The PDK used here is IHP SG13G2 with a modified .lib file: the timing, capacitance and power values were changed, while the .lef, .gds and wire RC files are unchanged. All results below are for the modified .lib, and differ from what the original PDK gives.

===== config.mk =====
export PLATFORM = ihp-sg13g2
export DESIGN_NAME = vt_meas_sequencer_flat
export DESIGN_NICKNAME = d
export VERILOG_FILES = /design/src/rtl/vt_meas_sequencer_pkg.sv /design/src/rtl/vt_meas_sequencer_if.sv /design/src/rtl/vt_meas_sequencer_therm_encoder.sv /design/src/rtl/vt_meas_sequencer.sv /design/src/flat_wrapper.sv
export SDC_FILE = /design/constraint.sdc
export NUM_CORES = 1
export LEC_CHECK = 0
export ABC_AREA = 0
export BUFFER_PORTS_ARGS = -buffer_cell sg13g2_buf_1
export CAP_MARGIN = 10
export CORE_ASPECT_RATIO = 1.75
export CORE_MARGIN = 24
export CORE_UTILIZATION = 35
export DETAILED_ROUTE_END_ITERATION = 10
export GPL_TIMING_DRIVEN = 0
export LIB_FILES = /design/modified/sg13g2_stdcell_typ_1p20V_25C.lib
export SLEW_MARGIN = 0
export SYNTH_ARGS = -nofsm -noshare
export SYNTH_HDL_FRONTEND = slang
export SYNTH_SLANG_ARGS = --single-unit

===== constraint.sdc =====
create_clock -name CLK -period 5 [get_ports CLK]
set_input_delay 1.25 -clock CLK [delete_from_list [all_inputs] [get_ports CLK]]
set_output_delay 1.25 -clock CLK [all_outputs]
set_load 0.02 [all_outputs]

===== src/rtl/vt_meas_sequencer_pkg.sv =====
// rtl/vt_meas_sequencer_pkg.sv - shared constants, FSM encodings and RO index map for the VT sequencer
package vt_pkg;

  localparam int NUM_RO    = 9;
  localparam int CNT_W     = 16;
  localparam int TDC_W     = 48;
  localparam int TDC_ENC_W = 6;
  localparam int IDX_W     = 4;
  localparam int SETTLE    = 4;
  localparam int CAP_DLY   = 3;

  localparam logic [2:0] ST_IDLE    = 3'd0;
  localparam logic [2:0] ST_SELECT  = 3'd1;
  localparam logic [2:0] ST_RUN     = 3'd2;
  localparam logic [2:0] ST_HOLD    = 3'd3;
  localparam logic [2:0] ST_CAPTURE = 3'd4;
  localparam logic [2:0] ST_WAIT    = 3'd5;
  localparam logic [2:0] ST_FINISH  = 3'd6;

  typedef enum logic [IDX_W-1:0] {
    RO_INV_HVT   = 4'd0,
    RO_INV_RVT   = 4'd1,
    RO_INV_LVT   = 4'd2,
    RO_NAND2_HVT = 4'd3,
    RO_NAND2_RVT = 4'd4,
    RO_NAND2_LVT = 4'd5,
    RO_NOR2_HVT  = 4'd6,
    RO_NOR2_RVT  = 4'd7,
    RO_NOR4_RVT  = 4'd8
  } ro_idx_e;

  // Returns {found, index of lowest set bit}.
  function automatic logic [IDX_W:0] first_set(input logic [NUM_RO-1:0] v);
    logic [IDX_W:0] r;
    r = '0;
    for (int i = NUM_RO - 1; i >= 0; i--) begin
      if (v[i]) r = {1'b1, IDX_W'(i)};
    end
    return r;
  endfunction

endpackage


===== src/rtl/vt_meas_sequencer_if.sv =====
// rtl/vt_meas_sequencer_if.sv - sequencer control, sensor and result signals with sequencer/host modports
interface vt_meas_sequencer_if;
  import vt_pkg::*;

  logic                 START;
  logic [NUM_RO-1:0]    MASK;
  logic [7:0]           WINDOW;
  logic [NUM_RO-1:0]    RO_SEL;
  logic [3:0]           MUX_SEL;
  logic                 RO_EN;
  logic                 CNT_RSTLOW;
  logic [CNT_W-1:0]     CNT_IN;
  logic [TDC_W-1:0]     TDC_IN;
  logic                 RES_VALID;
  logic                 RES_READY;
  logic [3:0]           RES_ID;
  logic [CNT_W-1:0]     RES_CNT;
  logic [TDC_ENC_W-1:0] RES_TDC;
  logic                 BUSY;
  logic                 DONE;

  modport master (
    input  START, MASK, WINDOW, CNT_IN, TDC_IN, RES_READY,
    output RO_SEL, MUX_SEL, RO_EN, CNT_RSTLOW, RES_VALID, RES_ID, RES_CNT, RES_TDC, BUSY, DONE
  );

  modport slave (
    output START, MASK, WINDOW, CNT_IN, TDC_IN, RES_READY,
    input  RO_SEL, MUX_SEL, RO_EN, CNT_RSTLOW, RES_VALID, RES_ID, RES_CNT, RES_TDC, BUSY, DONE
  );

endinterface


===== src/rtl/vt_meas_sequencer_therm_encoder.sv =====
// rtl/vt_meas_sequencer_therm_encoder.sv - bubble-tolerant thermometer encoder (popcount)
module vt_therm_encoder
  import vt_pkg::*;
#(
  parameter int W     = TDC_W,
  parameter int ENC_W = TDC_ENC_W
) (
  input  logic [W-1:0]     therm,
  output logic [ENC_W-1:0] code
);

  // Counting ones rather than locating the edge keeps isolated bubbles from skewing the result.
  always_comb begin
    code = '0;
    for (int i = 0; i < W; i++) begin
      code = code + ENC_W'(therm[i]);
    end
  end

endmodule


===== src/rtl/vt_meas_sequencer.sv =====
// rtl/vt_meas_sequencer.sv - per-RO select/settle/run/hold/capture sweep with valid/ready result output
module vt_meas_sequencer
  import vt_pkg::*;
(
  input  logic CLK,
  input  logic RST,
  vt_meas_sequencer_if.master bus
);

  logic [2:0]           state_q, state_d;
  logic [7:0]           cnt_q, cnt_d;
  logic [NUM_RO-1:0]    mask_q, mask_d;
  logic [7:0]           win_q, win_d;
  logic [IDX_W-1:0]     idx_q, idx_d;
  logic [NUM_RO-1:0]    ro_sel_q, ro_sel_d;
  logic [3:0]           mux_sel_q, mux_sel_d;
  logic                 ro_en_q, ro_en_d;
  logic                 cnt_rstlow_q, cnt_rstlow_d;
  logic                 res_valid_q, res_valid_d;
  logic [3:0]           res_id_q, res_id_d;
  logic [CNT_W-1:0]     res_cnt_q, res_cnt_d;
  logic [TDC_ENC_W-1:0] res_tdc_q, res_tdc_d;
  logic                 busy_q, busy_d;
  logic                 done_q, done_d;

  logic [TDC_ENC_W-1:0] tdc_code;
  logic [NUM_RO-1:0]    above;
  logic [IDX_W:0]       first_hit, next_hit;
  logic [7:0]           win_last;

  vt_therm_encoder u_enc (
    .therm (bus.TDC_IN),
    .code  (tdc_code)
  );

  // A zero window still gets one enable cycle.
  assign win_last  = (win_q == 8'd0) ? 8'd0 : win_q - 8'd1;
  assign first_hit = first_set(bus.MASK);
  assign next_hit  = first_set(above);

  always_comb begin
    above = '0;
    for (int i = 0; i < NUM_RO; i++) begin
      above[i] = mask_q[i] & (IDX_W'(i) > idx_q);
    end
  end

  always_comb begin
    state_d      = state_q;
    cnt_d        = cnt_q;
    mask_d       = mask_q;
    win_d        = win_q;
    idx_d        = idx_q;
    ro_sel_d     = ro_sel_q;
    mux_sel_d    = mux_sel_q;
    ro_en_d      = ro_en_q;
    cnt_rstlow_d = cnt_rstlow_q;
    res_valid_d  = res_valid_q;
    res_id_d     = res_id_q;
    res_cnt_d    = res_cnt_q;
    res_tdc_d    = res_tdc_q;
    busy_d       = busy_q;
    done_d       = 1'b0;
    case (state_q)
      ST_IDLE: begin
        if (bus.START) begin
          mask_d = bus.MASK;
          win_d  = bus.WINDOW;
          busy_d = 1'b1;
          cnt_d  = 8'd0;
          if (first_hit[IDX_W]) begin
            idx_d   = first_hit[IDX_W-1:0];
            state_d = ST_SELECT;
          end else begin
            state_d = ST_FINISH;
          end
        end
      end
      ST_SELECT: begin
        ro_sel_d     = NUM_RO'(1) << idx_q;
        mux_sel_d    = idx_q;
        cnt_rstlow_d = 1'b0;
        if (cnt_q == 8'(SETTLE - 1)) begin
          cnt_d   = 8'd0;
          state_d = ST_RUN;
        end else begin
          cnt_d = cnt_q + 8'd1;
        end
      end
      ST_RUN: begin
        cnt_rstlow_d = 1'b1;
        ro_en_d      = 1'b1;
        if (cnt_q == win_last) begin
          cnt_d   = 8'd0;
          state_d = ST_HOLD;
        end else begin
          cnt_d = cnt_q + 8'd1;
        end
      end
      ST_HOLD: begin
        ro_en_d = 1'b0;
        if (cnt_q == 8'(CAP_DLY - 1)) begin
          cnt_d   = 8'd0;
          state_d = ST_CAPTURE;
        end else begin
          cnt_d = cnt_q + 8'd1;
        end
      end
      ST_CAPTURE: begin
        res_cnt_d   = bus.CNT_IN;
        res_tdc_d   = tdc_code;
        res_id_d    = idx_q;
        res_valid_d = 1'b1;
        state_d     = ST_WAIT;
      end
      ST_WAIT: begin
        // RO_SEL stays on the finished RO until the consumer takes the result.
        if (bus.RES_READY) begin
          res_valid_d = 1'b0;
          cnt_d       = 8'd0;
          if (next_hit[IDX_W]) begin
            idx_d   = next_hit[IDX_W-1:0];
            state_d = ST_SELECT;
          end else begin
            state_d = ST_FINISH;
          end
        end
      end
      ST_FINISH: begin
        done_d   = 1'b1;
        busy_d   = 1'b0;
        ro_sel_d = '0;
        state_d  = ST_IDLE;
      end
      default: state_d = ST_IDLE;
    endcase
  end

  always_ff @(posedge CLK or posedge RST) begin
    if (RST) begin
      state_q      <= ST_IDLE;
      cnt_q        <= '0;
      mask_q       <= '0;
      win_q        <= '0;
      idx_q        <= '0;
      ro_sel_q     <= '0;
      mux_sel_q    <= '0;
      ro_en_q      <= 1'b0;
      cnt_rstlow_q <= 1'b1;
      res_valid_q  <= 1'b0;
      res_id_q     <= '0;
      res_cnt_q    <= '0;
      res_tdc_q    <= '0;
      busy_q       <= 1'b0;
      done_q       <= 1'b0;
    end else begin
      state_q      <= state_d;
      cnt_q        <= cnt_d;
      mask_q       <= mask_d;
      win_q        <= win_d;
      idx_q        <= idx_d;
      ro_sel_q     <= ro_sel_d;
      mux_sel_q    <= mux_sel_d;
      ro_en_q      <= ro_en_d;
      cnt_rstlow_q <= cnt_rstlow_d;
      res_valid_q  <= res_valid_d;
      res_id_q     <= res_id_d;
      res_cnt_q    <= res_cnt_d;
      res_tdc_q    <= res_tdc_d;
      busy_q       <= busy_d;
      done_q       <= done_d;
    end
  end

  assign bus.RO_SEL     = ro_sel_q;
  assign bus.MUX_SEL    = mux_sel_q;
  assign bus.RO_EN      = ro_en_q;
  assign bus.CNT_RSTLOW = cnt_rstlow_q;
  assign bus.RES_VALID  = res_valid_q;
  assign bus.RES_ID     = res_id_q;
  assign bus.RES_CNT    = res_cnt_q;
  assign bus.RES_TDC    = res_tdc_q;
  assign bus.BUSY       = busy_q;
  assign bus.DONE       = done_q;

endmodule


===== src/flat_wrapper.sv =====
// flat-port wrapper written by rule: the top's interface ports become plain ports
module vt_meas_sequencer_flat import vt_pkg::*;
  (CLK, RST, bus_START, bus_MASK, bus_WINDOW, bus_CNT_IN, bus_TDC_IN, bus_RES_READY, bus_RO_SEL, bus_MUX_SEL, bus_RO_EN, bus_CNT_RSTLOW, bus_RES_VALID, bus_RES_ID, bus_RES_CNT, bus_RES_TDC, bus_BUSY, bus_DONE);
  vt_meas_sequencer_if bus_i ();
  input  logic CLK;
  input  logic RST;
  input wire logic [$bits(bus_i.START)-1:0] bus_START;
  input wire logic [$bits(bus_i.MASK)-1:0] bus_MASK;
  input wire logic [$bits(bus_i.WINDOW)-1:0] bus_WINDOW;
  input wire logic [$bits(bus_i.CNT_IN)-1:0] bus_CNT_IN;
  input wire logic [$bits(bus_i.TDC_IN)-1:0] bus_TDC_IN;
  input wire logic [$bits(bus_i.RES_READY)-1:0] bus_RES_READY;
  output wire logic [$bits(bus_i.RO_SEL)-1:0] bus_RO_SEL;
  output wire logic [$bits(bus_i.MUX_SEL)-1:0] bus_MUX_SEL;
  output wire logic [$bits(bus_i.RO_EN)-1:0] bus_RO_EN;
  output wire logic [$bits(bus_i.CNT_RSTLOW)-1:0] bus_CNT_RSTLOW;
  output wire logic [$bits(bus_i.RES_VALID)-1:0] bus_RES_VALID;
  output wire logic [$bits(bus_i.RES_ID)-1:0] bus_RES_ID;
  output wire logic [$bits(bus_i.RES_CNT)-1:0] bus_RES_CNT;
  output wire logic [$bits(bus_i.RES_TDC)-1:0] bus_RES_TDC;
  output wire logic [$bits(bus_i.BUSY)-1:0] bus_BUSY;
  output wire logic [$bits(bus_i.DONE)-1:0] bus_DONE;
  assign bus_i.START = bus_START;
  assign bus_i.MASK = bus_MASK;
  assign bus_i.WINDOW = bus_WINDOW;
  assign bus_i.CNT_IN = bus_CNT_IN;
  assign bus_i.TDC_IN = bus_TDC_IN;
  assign bus_i.RES_READY = bus_RES_READY;
  assign bus_RO_SEL = bus_i.RO_SEL;
  assign bus_MUX_SEL = bus_i.MUX_SEL;
  assign bus_RO_EN = bus_i.RO_EN;
  assign bus_CNT_RSTLOW = bus_i.CNT_RSTLOW;
  assign bus_RES_VALID = bus_i.RES_VALID;
  assign bus_RES_ID = bus_i.RES_ID;
  assign bus_RES_CNT = bus_i.RES_CNT;
  assign bus_RES_TDC = bus_i.RES_TDC;
  assign bus_BUSY = bus_i.BUSY;
  assign bus_DONE = bus_i.DONE;
  vt_meas_sequencer u_core (.CLK(CLK), .RST(RST), .bus(bus_i));
endmodule

===== ihp-sg13g2_excerpts/config.mk =====
# Excerpt of ihp-sg13g2/config.mk
# A value set with ?= is a default, which the design's own settings replace.
export DONT_USE_CELLS += \
sg13g2_lgcp_1 \
sg13g2_sighold \
sg13g2_slgcp_1 \
sg13g2_dfrbp_2
export CORE_MARGIN ?= 17.5
export PLACE_DENSITY ?= 0.65
export MIN_ROUTING_LAYER    ?= Metal2
export MAX_ROUTING_LAYER    ?= Metal5

===== ihp-sg13g2_excerpts/tech.lef =====
# Excerpt of ihp-sg13g2/lef/sg13g2_tech.lef
LAYER Metal2
  TYPE ROUTING ;
  DIRECTION VERTICAL ;
  PITCH 0.48 ;
  WIDTH 0.20 ;
END Metal2
LAYER Metal3
  TYPE ROUTING ;
  DIRECTION HORIZONTAL ;
  PITCH 0.42 ;
  WIDTH 0.20 ;
END Metal3
LAYER Metal4
  TYPE ROUTING ;
  DIRECTION VERTICAL ;
  PITCH 0.48 ;
  WIDTH 0.20 ;
END Metal4
LAYER Metal5
  TYPE ROUTING ;
  DIRECTION HORIZONTAL ;
  PITCH 0.42 ;
  WIDTH 0.20 ;
END Metal5
# Excerpt of ihp-sg13g2/lef/sg13g2_stdcell.lef
SITE CoreSite
  CLASS CORE ;
  SIZE 0.48 BY 3.78 ;
END CoreSite

===== ihp-sg13g2_excerpts/setRC.tcl =====
# Excerpt of ihp-sg13g2/setRC.tcl
# Resistance in kohm and capacitance in pF, per um of wire. Final timing uses extracted values instead.
set_layer_rc -layer Metal2 -resistance 2.53519E-03 -capacitance 1.69121E-04
set_layer_rc -layer Metal3 -resistance 1.54329E-03 -capacitance 1.82832E-04
set_layer_rc -layer Metal4 -resistance 6.31424E-04 -capacitance 1.66454E-04
set_layer_rc -layer Metal5 -resistance 6.84051E-04 -capacitance 8.57431E-05
set_wire_rc -signal -resistance 2.07259E-03 -capacitance 1.73072E-04
set_wire_rc -clock -resistance 2.48603E-03 -capacitance 1.44812E-04

===== ihp-sg13g2_excerpts/modified/cells.lib =====
/* Modified .lib (not the original IHP SG13G2 values) */
/* An excerpt, not the whole library; the values are the modified ones that the flow read. It holds,
   for a selection of cell families, the type with the most instances after synthesis of the first
   run. Some cells of the worst setup path after synthesis of the first run are included. Delay
   tables are given for some arcs of that path, cut to the rows and columns near its slews and
   loads. Of an arc's conditions, only those that set its delay on the path are kept. Further tables
   are examples, with their first few index points only. Everything else is left out. */
/* /design/modified/sg13g2_stdcell_typ_1p20V_25C.lib (modified) */
library (sg13g2_stdcell_typ_1p20V_25C) {
  delay_model : table_lookup;
  capacitive_load_unit (1,pf);
  leakage_power_unit : "1pW";
  time_unit : "1ns";
  voltage_unit : "1V";
  input_threshold_pct_fall : 50;
  input_threshold_pct_rise : 50;
  nom_voltage : 1.2;
  output_threshold_pct_fall : 50;
  output_threshold_pct_rise : 50;
  slew_lower_threshold_pct_fall : 20;
  slew_lower_threshold_pct_rise : 20;
  slew_upper_threshold_pct_fall : 80;
  slew_upper_threshold_pct_rise : 80;
  power_lut_template (POWER_7x7ds1) {
    variable_1 : input_transition_time;
    variable_2 : total_output_net_capacitance;
  }
  lu_table_template (TIMING_DELAY_7x7ds1) {
    variable_1 : input_net_transition;
    variable_2 : total_output_net_capacitance;
  }
  power_lut_template (passive_POWER_7x1ds1) {
    variable_1 : input_transition_time;
  }
  cell (sg13g2_a21oi_1) {
    area : 9.072;
    cell_leakage_power : 196.9;
    pin (Y) {
      direction : "output";
      function : "!((A1*A2)+B1)";
    }
    pin (A1) {
      direction : "input";
      capacitance : 0.00316462;
    }
    pin (A2) {
      direction : "input";
      capacitance : 0.00320196;
    }
    pin (B1) {
      direction : "input";
      capacitance : 0.0030222;
    }
  }
  cell (sg13g2_a22oi_1) {
    area : 10.8486;
    pin (Y) {
      direction : "output";
      function : "!((A1*A2)+(B1*B2))";
      timing () {
        related_pin : "B1";
        timing_sense : negative_unate;
        timing_type : combinational;
        when : "(A1 * !A2)";
        cell_fall (TIMING_DELAY_7x7ds1) {
          index_1 ("0.0186, 0.0966");
          index_2 ("0.001, 0.0234");
          values ( \
            "0.0345748, 0.11662", \
            "0.057265, 0.149402" \
          );
        }
      }
    }
    pin (A1) {
      direction : "input";
      capacitance : 0.00325879;
    }
    pin (A2) {
      direction : "input";
      capacitance : 0.00325047;
    }
    pin (B1) {
      direction : "input";
      capacitance : 0.00318976;
    }
    pin (B2) {
      direction : "input";
      capacitance : 0.00316616;
    }
  }
  cell (sg13g2_and2_1) {
    area : 9.072;
    cell_leakage_power : 196.782;
    pin (X) {
      direction : "output";
      function : "(A*B)";
    }
    pin (A) {
      direction : "input";
      capacitance : 0.00246628;
    }
    pin (B) {
      direction : "input";
      capacitance : 0.00246004;
    }
  }
  cell (sg13g2_and4_1) {
    area : 14.5152;
    pin (X) {
      direction : "output";
      function : "(A*B*C*D)";
      timing () {
        related_pin : "B";
        timing_sense : positive_unate;
        timing_type : combinational;
        cell_rise (TIMING_DELAY_7x7ds1) {
          index_1 ("0.0186, 0.0966");
          index_2 ("0.001, 0.0234, 0.039");
          values ( \
            "0.110997, 0.183393, 0.222514", \
            "0.13663, 0.209274, 0.248805" \
          );
        }
      }
    }
    pin (A) {
      direction : "input";
      capacitance : 0.00229868;
    }
    pin (B) {
      direction : "input";
      capacitance : 0.00242092;
    }
    pin (C) {
      direction : "input";
      capacitance : 0.00241645;
    }
    pin (D) {
      direction : "input";
      capacitance : 0.00242418;
    }
  }
  cell (sg13g2_buf_1) {
    area : 7.2576;
    cell_leakage_power : 179.817;
    pin (X) {
      direction : "output";
      function : "A";
      timing () {
        related_pin : "A";
        timing_sense : positive_unate;
        timing_type : combinational;
        cell_rise (TIMING_DELAY_7x7ds1) {
          index_1 ("0.0186, 0.0966, 0.174");
          index_2 ("0.0234, 0.039");
          values ( \
            "0.108396, 0.149358", \
            "0.140274, 0.181302", \
            "0.160532, 0.201482" \
          );
        }
      }
    }
    pin (A) {
      direction : "input";
      capacitance : 0.00233129;
    }
  }
  cell (sg13g2_dfrbpq_1) {
    area : 48.9888;
    cell_leakage_power : 658.566;
    pin (Q) {
      direction : "output";
      function : "IQ";
      timing () {
        related_pin : "CLK";
        timing_sense : non_unate;
        timing_type : rising_edge;
        cell_rise (TIMING_DELAY_7x7ds1) {
          index_1 ("0.0186, 0.0966");
          index_2 ("0.001, 0.0234");
          values ( \
            "0.134428, 0.190538", \
            "0.166739, 0.223344" \
          );
        }
      }
    }
    pin (CLK) {
      direction : "input";
      capacitance : 0.00379446;
      internal_power () {
        rise_power (passive_POWER_7x1ds1) {
          index_1 ("0.0186, 0.0966, 0.174");
          values ( \
            "0.0142504, 0.013752, 0.0137861" \
          );
        }
      }
    }
    pin (D) {
      direction : "input";
      capacitance : 0.00194488;
    }
    pin (RESET_B) {
      direction : "input";
      capacitance : 0.00696872;
    }
    ff (IQ,IQN) {
      clear : "RESET_B'";
      clocked_on : "CLK";
      next_state : "D";
    }
  }
  cell (sg13g2_inv_1) {
    area : 5.4432;
    cell_leakage_power : 73.7137;
    pin (Y) {
      direction : "output";
      function : "!(A)";
      timing () {
        related_pin : "A";
        timing_sense : negative_unate;
        timing_type : combinational;
        cell_rise (TIMING_DELAY_7x7ds1) {
          index_1 ("0.0186, 0.0966");
          index_2 ("0.001, 0.0234");
          values ( \
            "0.0263228, 0.108668", \
            "0.0509868, 0.163045" \
          );
        }
      }
    }
    pin (A) {
      direction : "input";
      capacitance : 0.0029248;
    }
  }
  cell (sg13g2_mux2_1) {
    area : 18.144;
    cell_leakage_power : 305.46;
    pin (X) {
      direction : "output";
      function : "(!S*A0)+(S*A1)";
      timing () {
        related_pin : "A1";
        timing_sense : positive_unate;
        timing_type : combinational;
        cell_fall (TIMING_DELAY_7x7ds1) {
          index_1 ("0.0186, 0.0966");
          index_2 ("0.001, 0.0234");
          values ( \
            "0.14549, 0.257652", \
            "0.193013, 0.306656" \
          );
        }
      }
      internal_power () {
        related_pin : "S";
        rise_power (POWER_7x7ds1) {
          index_1 ("0.0186, 0.0966");
          index_2 ("0.001, 0.0234, 0.039");
          values ( \
            "0.0127982, 0.0133349, 0.0133737", \
            "0.0126695, 0.0131789, 0.0132612" \
          );
        }
      }
    }
    pin (A0) {
      direction : "input";
      capacitance : 0.0035313;
    }
    pin (A1) {
      direction : "input";
      capacitance : 0.00366345;
    }
    pin (S) {
      direction : "input";
      capacitance : 0.00641389;
    }
  }
  cell (sg13g2_nand2_1) {
    area : 7.2576;
    cell_leakage_power : 119.431;
    pin (Y) {
      direction : "output";
      function : "!(A*B)";
      timing () {
        related_pin : "A";
        timing_sense : negative_unate;
        timing_type : combinational;
        cell_rise (TIMING_DELAY_7x7ds1) {
          index_1 ("0.0186, 0.0966, 0.174");
          index_2 ("0.001, 0.0234");
          values ( \
            "0.0224908, 0.0859917", \
            "0.0432685, 0.128218", \
            "0.0536375, 0.161675" \
          );
        }
      }
    }
    pin (A) {
      direction : "input";
      capacitance : 0.00357855;
    }
    pin (B) {
      direction : "input";
      capacitance : 0.00369287;
    }
  }
  cell (sg13g2_nor2_1) {
    area : 7.2576;
    cell_leakage_power : 111.117;
    pin (Y) {
      direction : "output";
      function : "!(A+B)";
      timing () {
        related_pin : "A";
        timing_sense : negative_unate;
        timing_type : combinational;
        cell_rise (TIMING_DELAY_7x7ds1) {
          index_1 ("0.0186, 0.0966");
          index_2 ("0.001, 0.0234");
          values ( \
            "0.0419479, 0.172917", \
            "0.0656106, 0.20404" \
          );
        }
      }
    }
    pin (A) {
      direction : "input";
      capacitance : 0.00322312;
    }
    pin (B) {
      direction : "input";
      capacitance : 0.0030942;
    }
  }
  cell (sg13g2_o21ai_1) {
    area : 9.072;
    cell_leakage_power : 287.473;
    pin (Y) {
      direction : "output";
      function : "!((A1+A2)*B1)";
      timing () {
        related_pin : "A1";
        timing_sense : negative_unate;
        timing_type : combinational;
        cell_fall (TIMING_DELAY_7x7ds1) {
          index_1 ("0.0186, 0.0966");
          index_2 ("0.001, 0.0234");
          values ( \
            "0.0593187, 0.180972", \
            "0.0937116, 0.22599" \
          );
        }
      }
    }
    pin (A1) {
      direction : "input";
      capacitance : 0.00313554;
    }
    pin (A2) {
      direction : "input";
      capacitance : 0.00310676;
    }
    pin (B1) {
      direction : "input";
      capacitance : 0.00298496;
    }
  }
  cell (sg13g2_or2_1) {
    area : 9.072;
    cell_leakage_power : 195.321;
    pin (X) {
      direction : "output";
      function : "(A+B)";
    }
    pin (A) {
      direction : "input";
      capacitance : 0.00232062;
    }
    pin (B) {
      direction : "input";
      capacitance : 0.00215929;
    }
  }
  cell (sg13g2_or3_1) {
    area : 12.7008;
    pin (X) {
      direction : "output";
      function : "(A+B+C)";
      timing () {
        related_pin : "A";
        timing_sense : positive_unate;
        timing_type : combinational;
        cell_fall (TIMING_DELAY_7x7ds1) {
          index_1 ("0.0186, 0.0966");
          index_2 ("0.001, 0.0234");
          values ( \
            "0.218063, 0.340971", \
            "0.262356, 0.385518" \
          );
        }
      }
    }
    pin (A) {
      direction : "input";
      capacitance : 0.00243858;
    }
    pin (B) {
      direction : "input";
      capacitance : 0.00237597;
    }
    pin (C) {
      direction : "input";
      capacitance : 0.0022589;
    }
  }
  cell (sg13g2_xnor2_1) {
    area : 14.5152;
    cell_leakage_power : 506.394;
    pin (Y) {
      direction : "output";
      function : "!(A^B)";
      internal_power () {
        related_pin : "B";
        rise_power (POWER_7x7ds1) {
          index_1 ("0.0186, 0.0966, 0.174");
          index_2 ("0.001, 0.0234, 0.039");
          values ( \
            "0.0157502, 0.0156848, 0.0153274", \
            "0.0150826, 0.0153947, 0.0153189", \
            "0.0150936, 0.0154223, 0.0153135" \
          );
        }
      }
    }
    pin (A) {
      direction : "input";
      capacitance : 0.00573423;
    }
    pin (B) {
      direction : "input";
      capacitance : 0.00519008;
    }
  }
  cell (sg13g2_xor2_1) {
    area : 14.5152;
    pin (X) {
      direction : "output";
      function : "(A^B)";
      timing () {
        related_pin : "A";
        timing_sense : positive_unate;
        timing_type : combinational;
        when : "!B";
        cell_fall (TIMING_DELAY_7x7ds1) {
          index_1 ("0.0186, 0.0966");
          index_2 ("0.001, 0.0234");
          values ( \
            "0.0946695, 0.161125", \
            "0.125909, 0.193459" \
          );
        }
      }
    }
    pin (A) {
      direction : "input";
      capacitance : 0.00586018;
    }
    pin (B) {
      direction : "input";
      capacitance : 0.00523832;
    }
  }
}

# results with the modified .lib
# Use of the excerpt's cells after synthesis of the first run
# cell_type count total_area_um2
set synth_cell_usage {}
lappend synth_cell_usage {xnor2_1 76 1103.2}
lappend synth_cell_usage {dfrbpq_1 75 3674.2}
lappend synth_cell_usage {nor2_1 66 479.0}
lappend synth_cell_usage {o21ai_1 64 580.6}
lappend synth_cell_usage {nand2_1 59 428.2}
lappend synth_cell_usage {a21oi_1 47 426.4}
lappend synth_cell_usage {mux2_1 42 762.0}
lappend synth_cell_usage {buf_1 30 217.7}
lappend synth_cell_usage {inv_1 26 141.5}
lappend synth_cell_usage {xor2_1 22 319.3}
lappend synth_cell_usage {and2_1 17 154.2}
lappend synth_cell_usage {or2_1 17 154.2}
lappend synth_cell_usage {a22oi_1 13 141.0}
lappend synth_cell_usage {or3_1 6 76.2}
lappend synth_cell_usage {and4_1 5 72.6}
lappend synth_cell_usage {{types not in the excerpt (20)} 148 1680.1}
lappend synth_cell_usage {total 713 10410.5}

# Worst setup path after synthesis of the first run, arc by arc
# Ideal clock, no wire load.
dict set report synth_path_start {
  kind {input -> register}
  input_arrival_ns 1.2500
}
# cell_type arc edge_in_out input_slew_ns load_pF arc_delay_ns
set synth_arcs {}
lappend synth_arcs {buf_1 A->X rise->rise 0.0000 0.0271 0.1106}
lappend synth_arcs {xnor2_1 A->Y rise->rise 0.1115 0.0058 0.1325}
lappend synth_arcs {xnor2_1 A->Y rise->rise 0.0980 0.0052 0.1266}
lappend synth_arcs {xnor2_1 B->Y rise->rise 0.0906 0.0238 0.2333}
lappend synth_arcs {or2_2 B->X rise->rise 0.2552 0.0072 0.2600}
lappend synth_arcs {a22oi_1 B1->Y rise->fall 0.0641 0.0063 0.0685}
lappend synth_arcs {o21ai_1 A1->Y fall->rise 0.0736 0.0110 0.2020}
lappend synth_arcs {a21oi_1 A2->Y rise->fall 0.1898 0.0062 0.1071}
lappend synth_arcs {o21ai_1 A1->Y fall->rise 0.0663 0.0040 0.1350}
lappend synth_arcs {buf_4 A->X rise->rise 0.1031 0.0194 0.1225}
lappend synth_arcs {and4_1 B->X rise->rise 0.0375 0.0032 0.1242}
lappend synth_arcs {nor4_1 C->Y rise->fall 0.0357 0.0024 0.0393}
lappend synth_arcs {or3_1 A->X fall->fall 0.0409 0.0026 0.2398}
lappend synth_arcs {buf_2 A->X fall->fall 0.0549 0.0183 0.0953}
lappend synth_arcs {nor2_1 A->Y fall->rise 0.0392 0.0032 0.0614}
lappend synth_arcs {o21ai_1 A1->Y rise->fall 0.0656 0.0058 0.1074}
lappend synth_arcs {xor2_1 A->X fall->fall 0.0741 0.0036 0.1247}
lappend synth_arcs {mux2_1 A1->X fall->fall 0.0597 0.0020 0.1754}
dict set report synth_path_end {
  t_arrival_ns 3.7157
  required_ns 4.8895
  slack_ns 1.1738
}

# results with the modified .lib
==> results.sh, run 1 <==
export IMPL_vias=5298
export IMPL_total_power_w=0.004894
export IMPL_cts_hold_buf=0
export IMPL_die_h_um=276.2
export IMPL_dr_pass1_iters=4
export IMPL_worst_r2r_path_depth=16
export IMPL_maxCapViolCount=0
export IMPL_cts_max_level=4
export IMPL_cts_setup_buffers=0
export IMPL_cp_cell_sequence="buf_1 > xnor2_1 > xnor2_1 > xnor2_1 > xnor2_1 > xnor2_1 > xor2_1 > or4_1 > and3_1 > nand4_1 > and4_1 > nor3_2 > a221oi_1 > nor4_2 > o21ai_1 > o21ai_1"
export IMPL_setup_viol=0
export IMPL_place_gp_congestion=0.5269
export IMPL_drv_slew=0
export IMPL_die_area_um2=49260
export IMPL_grt_pass1_wl_um=34540
export IMPL_drv_fanout=0
export IMPL_antennaDiodeCount=0
export IMPL_nets=969
export IMPL_post_drt_wl_per_cell_um=25.16
export IMPL_drive_above_1_share_pct=5.750
export IMPL_synth_nets=798
export IMPL_gr_total_overflow=0
export IMPL_crit_buf_inv=1
export IMPL_endpoint_kind="flip-flop"
export IMPL_track_usage_pct=6.094
export IMPL_top_layer_used="Metal4"
export IMPL_cp_arrival_ps=4150
export IMPL_cts_tree="built"
export IMPL_final_cells=887
export IMPL_nWellTaps=0
export IMPL_die_w_um=178.4
export IMPL_path_delay_family="XOR/XNOR gates"
export IMPL_ant_nets=0
export IMPL_crit_path_start="bus_TDC_IN[23]"
export IMPL_rows=59
export IMPL_clk_pin_slew_ps=30
export IMPL_netlist_top_cell_by_area="dfrbpq_1"
export IMPL_drt_iter0_markers=254
export IMPL_metal2_length_um=13160
export IMPL_slowest_delay_ps=350
export IMPL_syn_avg_cell_area_um2=14.60
export IMPL_cts_num_sinks=75
export IMPL_finalHoldViolCount=0
export IMPL_antenna_found_initial=0
export IMPL_yosys_area_top_type_share_pct=35.29
export IMPL_ys_seq_elements=75
export IMPL_fmax_mhz=249.1
export IMPL_cpMaxStageDelayCell="xor2_1"
export IMPL_grt_max_degree=9
export IMPL_ys_top_cells_by_area="dfrbpq_1, xnor2_1, mux2_1"
export IMPL_whs_endpoint="u_core.bus.RO_SEL[5]"
export IMPL_ys_types=35
export IMPL_r2r_start="u_core.win_q[0]"
export IMPL_fin_tns_setup_ps=0
export IMPL_clockBufferDepth=3
export IMPL_pin_count=129
export IMPL_final_cell_mix="buf_1, xnor2_1, dfrbpq_1"
export IMPL_dr_wl_metal4_um=505
export IMPL_critPathMostFrequentCell="xnor2_1"
export IMPL_synth_ff_type="dfrbpq_1"
export IMPL_p_leak_nw=1582
export IMPL_final_common_cell="buf_1"
export IMPL_fin_crit_sh_pct=80.28
export IMPL_crit_type="in2reg"
export IMPL_via_per_inst=5.973
export IMPL_core_area_um2=29010
export IMPL_synth_warnings=1
export IMPL_power_density_nw_per_um2=398.2
export IMPL_irDropWorstVdd_mv=4.118
export IMPL_startpoint_type="input port"
export IMPL_syn_area_um2=10410
export IMPL_metal3_length_um=8659
export IMPL_worstHoldPathCells=2
export IMPL_r2r_end="u_core.state_q[2]"
export IMPL_remaining_drc_errors=0
export IMPL_skew_ps=4.717
export IMPL_dp_hpwl_um=18400
export IMPL_numCtsBuffers=25
export IMPL_dpl_cell_count=857
export IMPL_grt_pass1_vias=5195
export IMPL_min_from="u_core.bus.RO_SEL[5]"
export IMPL_start_util_pct=35.89
export IMPL_slew_headroom_pct=73.19
export IMPL_root_buffer="buf_8"
export IMPL_syn_to_final_growth_pct=18.07
export IMPL_seq_area_frac_synth_pct=35.29
export IMPL_status="finished, final reports clean"
export IMPL_tightest_slew_ps=672.2
export IMPL_cts_resized=0
export IMPL_synth_cells=713
export IMPL_r2r_slack_ps=2340
export IMPL_rsz0062_at_grt="false"
export IMPL_wl_um=22320
export IMPL_n_fill_cell=1816
export IMPL_critPathMaxFanout=7
export IMPL_fin_crit_ps=4014
export IMPL_io_buffers=115
export IMPL_clk_latency_ps=270
export IMPL_cp_data_required_time_ps=5140
export IMPL_holdCritPathClass="reg2reg"
==> where the power goes <==
group / internal [W] / switching (W) / total (W)
clock network: 0.000718 / 0.000241 / 0.000960
registers: 0.00147 / 0.0000855 / 0.00155
logic: 0.00128 / 0.00110 / 0.00238
total: 0.00347 / 0.00143 / 0.00489
==> cell families (layout without fill, tap and decap cells) <==
family,count (synthesis),count (layout),synth area share (%)
compound gates,151,151,14.50
xor+xnor,98,98,13.66
buf+inv,68,242,5.246
flops,75,75,35.29
mux,42,42,7.320
simple gates,279,279,23.98
==> synth_stat cells, types with 10 or more instances <==
library cell / number
nor2_1: 66
nand2b_1: 16
and2_1: 17
buf_1: 30
a21o_1: 17
nand2_1: 59
nor3_1: 19
nand4_1: 12
a221oi_1: 10
dfrbpq_1: 75
xnor2_1: 76
xor2_1: 22
o21ai_1: 64
a22oi_1: 13
mux2_1: 42
a21oi_1: 47
nand3_1: 20
or2_1: 17
inv_1: 26
nor4_1: 12
==> cell type report <==
type | instances | area [um2] | share of cell area (%)
timing repair buffer | 144 | 1045 | 8.502
buffer | 42 | 404.6 | 3.292
clock buffer | 30 | 836.4 | 6.804
inverter | 26 | 141.5 | 1.151
multi-input combinational | 570 | 6191 | 50.36
sequential | 75 | 3674 | 29.89
==> routing by layer <==
layer   vias up  track usage, %
Metal1     2863               -
Metal2     2345           17.24
Metal3       90           8.085
Metal4        0               0
Metal5        -               0
==> per-stage QoR <==
stage               util [%]  hold slack [ps]  area (um2)  worst slack [ps]
finish                 42.37            264.2       12290             986.0
global route           42.37            278.2       12290             665.5
CTS                    42.37            268.7       12290             961.6
detailed placement     39.49            261.9       11460             682.1
global placement       38.76            257.2       11250             553.3
floorplan                  -            248.3       10410              1174
==> how the worst max path moves through the flow <==
stage	to	slack, ps	depth (start not counted)
floorplan	u_core.bus.RES_TDC[3]	1170	18
global placement	u_core.bus.RO_SEL[5]	550	2
detailed placement	u_core.bus.RES_TDC[5]	680	16
CTS	u_core.bus.RES_TDC[5]	960	16
global route	u_core.bus.RES_TDC[5]	670	16
finish	u_core.bus.RES_TDC[5]	990	16
==> state kept, by name, summed over array words and instances, names as in the netlist, 4 cells and up <==
name	count
u_core.bus.MUX_SEL	4
u_core.mask_q	8
u_core.bus.RES_ID	4
u_core.win_q	8
u_core.bus.RES_CNT	16
u_core.bus.RO_SEL	9
u_core.idx_q	4
u_core.cnt_q	8
u_core.bus.RES_TDC	6
==> worst reg2reg max path: cells and delay by family (launching register included) <==
family | cells | stage delay (ps)
AOI/OAI and AO/OA | 6 | 560
buffers and inverters | 1 | 120
DFF | 1 | 140
and+or+nand+nor | 9 | 1710
Power figures use the tool's default switching activity.
==> inputs of run 2 (changes only) <==
==> constraint.sdc (replaced) <==
create_clock -name CLK -period 3.7 [get_ports CLK]
set_input_delay 0.925 -clock CLK [delete_from_list [all_inputs] [get_ports CLK]]
set_output_delay 0.925 -clock CLK [all_outputs]
set_load 0.02 [all_outputs]
# results with the modified .lib
==> run 2 against run 1 <==
Net effect: sequential share of layout area is 0.44 points lower; register-to-register slack worse by 1300 ps; critical endpoint is now u_core.bus.RES_TDC[3]; global-route usage stayed put; non-clock buffer count is 21 higher; combinational power is 42% higher; largest power group unchanged; die area stayed put.
==> results.sh, run 2 (same netlist as run 1, synthesis figures left out) <==
export IMPL_n_fill_cell=1811
export IMPL_cp_arrival_ps=3610
export IMPL_finalHoldViolCount=0
export IMPL_cpMaxStageDelayCell="xor2_1"
export IMPL_post_drt_wl_per_cell_um=24.87
export IMPL_grt_max_degree=9
export IMPL_place_gp_congestion=0.5269
export IMPL_cts_tree="built"
export IMPL_drive_above_1_share_pct=6.718
export IMPL_die_h_um=276.2
export IMPL_cp_data_required_time_ps=3860
export IMPL_vias=5385
export IMPL_path_delay_family="XOR/XNOR gates"
export IMPL_clockBufferDepth=3
export IMPL_grt_pass1_wl_um=34540
export IMPL_dp_hpwl_um=18400
export IMPL_die_w_um=178.4
export IMPL_rsz0062_at_grt="true"
export IMPL_largest_reg_flops=16
export IMPL_wl_um=22590
export IMPL_gr_total_overflow=0
export IMPL_cts_hold_buf=0
export IMPL_clk_pin_slew_ps=30
export IMPL_irDropWorstVdd_mv=5.554
export IMPL_antenna_found_initial=0
export IMPL_fin_tns_setup_ps=0
export IMPL_slowest_delay_ps=250
export IMPL_holdCritPathClass="reg2reg"
export IMPL_track_usage_pct=6.094
export IMPL_die_area_um2=49260
export IMPL_skew_ps=5.202
export IMPL_remaining_drc_errors=0
export IMPL_io_buffers=115
export IMPL_cts_max_level=4
export IMPL_antennaDiodeCount=0
export IMPL_r2r_slack_ps=1040
export IMPL_dr_pass1_iters=4
export IMPL_endpoint_kind="flip-flop"
export IMPL_core_area_um2=29010
export IMPL_ant_nets=0
export IMPL_crit_type="in2reg"
export IMPL_drt_iter0_markers=242
export IMPL_tightest_slew_ps=668.2
export IMPL_final_cell_mix="buf_1, xnor2_1, dfrbpq_1"
export IMPL_setup_viol=0
export IMPL_fmax_mhz=290.4
export IMPL_syn_to_final_growth_pct=19.85
export IMPL_start_util_pct=35.89
export IMPL_final_common_cell="buf_1"
export IMPL_critPathMaxFanout=6
export IMPL_cts_num_sinks=75
export IMPL_whs_ps=264.2
export IMPL_clk_latency_ps=270
export IMPL_via_per_inst=5.931
export IMPL_startpoint_type="input port"
export IMPL_total_power_w=0.006768
export IMPL_p_leak_nw=1569
export IMPL_drv_fanout=0
export IMPL_numCtsBuffers=25
export IMPL_crit_buf_inv=4
export IMPL_status="finished, final reports clean"
export IMPL_pin_count=129
export IMPL_maxCapViolCount=0
export IMPL_root_buffer="buf_8"
export IMPL_drv_slew=0
export IMPL_cp_cell_sequence="buf_1 > xnor2_1 > xor2_1 > o21ai_1 > a221oi_1 > xnor2_1 > xnor2_1 > xor2_1 > buf_2 > nand3_1 > buf_4 > a221oi_1 > nor4_2 > or3_1 > buf_2 > nor2_1 > o21ai_1 > xor2_1 > mux2_1"
export IMPL_fin_crit_ps=3443
export IMPL_nets=990
export IMPL_fin_crit_sh_pct=93.07
export IMPL_nWellTaps=0
export IMPL_rows=59
export IMPL_slew_headroom_pct=73.35
export IMPL_power_density_nw_per_um2=542.4
export IMPL_grt_pass1_vias=5195
run 2: worst min-delay path, stage by stage (launching register included):
cell	delay (ps)
dfrbpq_1	150
nand2_1	30
o21ai_1	50
run 2: path summary, 6_finish.rpt:
path                                                to  cells after the start                 start
worst max-delay path             u_core.bus.RES_TDC[3]                     19         bus_TDC_IN[7]
worst min-delay path              u_core.bus.RO_SEL[5]                      2  u_core.bus.RO_SEL[5]
worst max register to register       u_core.state_q[2]                     16       u_core.win_q[0]
worst min register to register    u_core.bus.RO_SEL[5]                      2  u_core.bus.RO_SEL[5]
max in group asynchronous       u_core.bus.RES_CNT[14]                      5                   RST
min in group asynchronous        u_core.bus.RES_TDC[3]                      3                   RST
run 2: timing repair:
item                                    in CTS  in global routing
pin swaps                                    1                 25
setup buffers                                0                 21
resized for setup                            0                  3
endpoints found under the setup margin       1                  4
run 2: area by class of cell:
type	count	area, um2	share of cell area [%]
flip-flops and latches	75	3674	29.45
clock buffers	30	836.4	6.704
plain buffers	42	404.6	3.243
multi-input cells	570	6202	49.70
inverters	26	141.5	1.134
repair buffers	165	1219	9.772
run 2: report_power, final:
| part | internal, W | total [W] | switching (W) |
|---|---|---|---|
| logic | 0.00185 | 0.00337 | 0.00152 |
| registers | 0.00198 | 0.00210 | 0.000115 |
| clock network | 0.000971 | 0.00130 | 0.000327 |
run 2: routing by layer:
layer	routed length [um]	global-route usage, %	vias to the layer above
Metal1	-	-	2907
Metal2	13220	17.24	2378
Metal3	8682	8.085	100
Metal4	688	0	0
Metal5	0	0	-
run 2: metrics by stage:
stage	cell area (um2)	setup WS (ps)	cells	utilization [%]
after CTS	12290	0.1443	887	42.37
after floorplan	10410	198.8	713	-
final	12480	256.5	908	43.01
after global placement	11250	-421.7	828	38.76
after detailed placement	11460	-292.9	857	39.49
after global routing	12480	-2.833	908	43.01
==> inputs of run 3 (changes only) <==
==> constraint.sdc (replaced) <==
create_clock -name CLK -period 3.6 [get_ports CLK]
set_input_delay 0.9 -clock CLK [delete_from_list [all_inputs] [get_ports CLK]]
set_output_delay 0.9 -clock CLK [all_outputs]
set_load 0.02 [all_outputs]
# results with the modified .lib
==> run 3 against run 2 <==
Net effect: non-clock buffer count increased by 7; utilization increased by 0.40 points; hold slack unchanged; sequential share of layout area decreased by 0.27 points; clock skew about the same; final area increased by 0.93%; clock-buffer cell count unchanged; via count increased by 1.1%; sequential power increased by 3%; die area unchanged; largest cell class unchanged; highest routed layer unchanged.
==> results.sh, run 3 (same netlist as run 1, synthesis figures left out) <==
export IMPL_antennaDiodeCount=0
export IMPL_die_h_um=276.2
export IMPL_irDropWorstVdd_mv=5.744
export IMPL_numCtsBuffers=25
export IMPL_n_fill_cell=1803
export IMPL_register_area_um2=3674
export IMPL_status="finished, final reports clean"
export IMPL_skew_ps=5.262
export IMPL_nets=997
export IMPL_grt_max_degree=9
export IMPL_maxCapViolCount=0
export IMPL_grt_pass1_wl_um=34590
export IMPL_dp_hpwl_um=18400
export IMPL_switching_share_pct=29.01
export IMPL_die_area_um2=49260
export IMPL_crit_type="in2reg"
export IMPL_cts_max_level=4
export IMPL_critPathMaxFanout=6
export IMPL_vias=5445
export IMPL_clk_latency_ps=270
export IMPL_holdCritPathClass="reg2reg"
export IMPL_cts_num_sinks=75
export IMPL_internal_power_w=0.005015
export IMPL_clk_pin_slew_ps=30
export IMPL_power_switching_w=0.002050
export IMPL_drt_iter0_markers=263
export IMPL_antenna_found_initial=0
export IMPL_track_usage_pct=6.100
export IMPL_pwr_share_comb_pct=50.6
export IMPL_place_gp_congestion=0.5269
export IMPL_endpoint_kind="flip-flop"
export IMPL_io_buffers=115
export IMPL_cp_arrival_ps=3570
export IMPL_fmax_mhz=293.8
export IMPL_ant_nets=0
export IMPL_grt_pass1_vias=5214
export IMPL_post_drt_wl_per_cell_um=24.85
export IMPL_setup_viol=0
export IMPL_drive_above_1_share_pct=7.104
export IMPL_dr_wl_metal4_um=492
export IMPL_clockBufferDepth=3
export IMPL_final_cell_mix="buf_1, xnor2_1, dfrbpq_1"
export IMPL_nWellTaps=0
export IMPL_drv_fanout=0
export IMPL_cp_cell_sequence="buf_16 > xnor2_1 > xor2_1 > o21ai_1 > a221oi_1 > xnor2_1 > xnor2_1 > xor2_1 > buf_2 > nand3_1 > buf_4 > a221oi_1 > nor4_2 > or3_1 > buf_2 > buf_1 > nand2_1 > o21ai_1 > xor2_1 > mux2_1"
export IMPL_whs_ps=264.2
export IMPL_core_area_um2=29010
export IMPL_multi_input_area_um2=6205
export IMPL_remaining_drc_errors=0
export IMPL_dpl_cell_count=857
export IMPL_via_per_inst=5.951
export IMPL_wl_um=22740
export IMPL_largest_reg_flops=16
export IMPL_total_power_w=0.007066
export IMPL_worstHoldPathCells=2
export IMPL_root_buffer="buf_8"
export IMPL_fin_crit_ps=3403
export IMPL_slowest_delay_ps=250
export IMPL_rsz0062_at_grt="true"
export IMPL_metal2_length_um=13460
export IMPL_start_util_pct=35.89
export IMPL_cp_data_required_time_ps=3760
export IMPL_pwr_share_seq_pct=30.5
export IMPL_p_leak_nw=1564
export IMPL_power_density_nw_per_um2=561.1
export IMPL_gr_total_overflow=0
export IMPL_syn_to_final_growth_pct=20.97
export IMPL_finalHoldViolCount=0
export IMPL_die_w_um=178.4
export IMPL_pin_count=129
export IMPL_fin_crit_sh_pct=94.53
export IMPL_final_common_cell="buf_1"
export IMPL_startpoint_type="input port"
export IMPL_fin_tns_setup_ps=0
export IMPL_final_cells=915
export IMPL_cpMaxStageDelayCell="xor2_1"
export IMPL_path_delay_family="XOR/XNOR gates"
export IMPL_worst_r2r_path_depth=16
export IMPL_metal3_length_um=8788
export IMPL_slew_headroom_pct=73.18
export IMPL_power_frac_clock_pct=18.9
export IMPL_crit_buf_inv=5
export IMPL_dr_pass1_iters=4
export IMPL_cts_tree="built"
export IMPL_tightest_slew_ps=672.4
export IMPL_rows=59
export IMPL_drv_slew=0
export IMPL_path_depth=20
[run 3: cell types whose count changed in the layout (fill, tap and decap cells not counted), sizes merged]
cell  change
buf       +7
[run 3: area by class of cell]
type | instances | share of cell area [%]
Buffer | 42 | 3.213
Clock buffer | 30 | 6.642
Inverter | 26 | 1.124
Multi-Input combinational cell | 570 | 49.27
Sequential cell | 75 | 29.17
Timing Repair Buffer | 172 | 10.57
[run 3: repair_timing]
| item | 4_1_cts | 5_1_grt |
|---|---|---|
| endpoints found under the setup margin | 3 | 4 |
| gates resized for setup | 0 | 10 |
| pin swaps | 1 | 27 |
| setup buffers | 4 | 24 |
| hold buffers | 0 | 0 |
[run 3: worst min-delay path, stage by stage, from the launching register on]
cell      delay, ps
dfrbpq_1        150
nand2_1          30
o21ai_1          50
[run 3: metal layers]
layer | up-vias | GRT usage (%) | share of wire, %
Metal3 | 104 | 8.114 | 39
Metal4 | 0 | 0 | 2.2
Metal5 | - | 0 | 0
Metal2 | 2415 | 17.23 | 59
Metal1 | 2926 | - | -
[run 3: path summary, 6_finish.rpt]
path                                           start                endpoint  slack (ps)
min in group asynchronous                        RST   u_core.bus.RES_TDC[3]        1130
worst max-delay path                   bus_TDC_IN[7]   u_core.bus.RES_TDC[3]         200
max in group asynchronous                        RST  u_core.bus.RES_CNT[14]        1800
worst min-delay path            u_core.bus.RO_SEL[5]    u_core.bus.RO_SEL[5]         260
worst min register to register  u_core.bus.RO_SEL[5]    u_core.bus.RO_SEL[5]         260
worst max register to register       u_core.win_q[0]       u_core.state_q[2]         940
[run 3: power by group through the flow]
| stage | clock network, W | registers (W) | logic, W |
|---|---|---|---|
| 2_1_floorplan | 0 | 0.00226 | 0.00262 |
| 3_3_place_gp | 0 | 0.00218 | 0.00325 |
| 3_5_place_dp | 0 | 0.00217 | 0.00331 |
| 4_1_cts | 0.00135 | 0.00216 | 0.00338 |
| 5_1_grt | 0.00138 | 0.00218 | 0.00388 |
| 6_report | 0.00133 | 0.00216 | 0.00357 |
[run 3: metrics by stage]
step                area [um2]  setup WS (ps)  utilization [%]
CTS                      12320          4.043            42.48
detailed placement       11460         -367.9            39.49
global placement         11250         -496.7            38.76
floorplan                10410          123.8                -
finish                   12590          196.9            43.41
global route             12590         -35.72            43.41
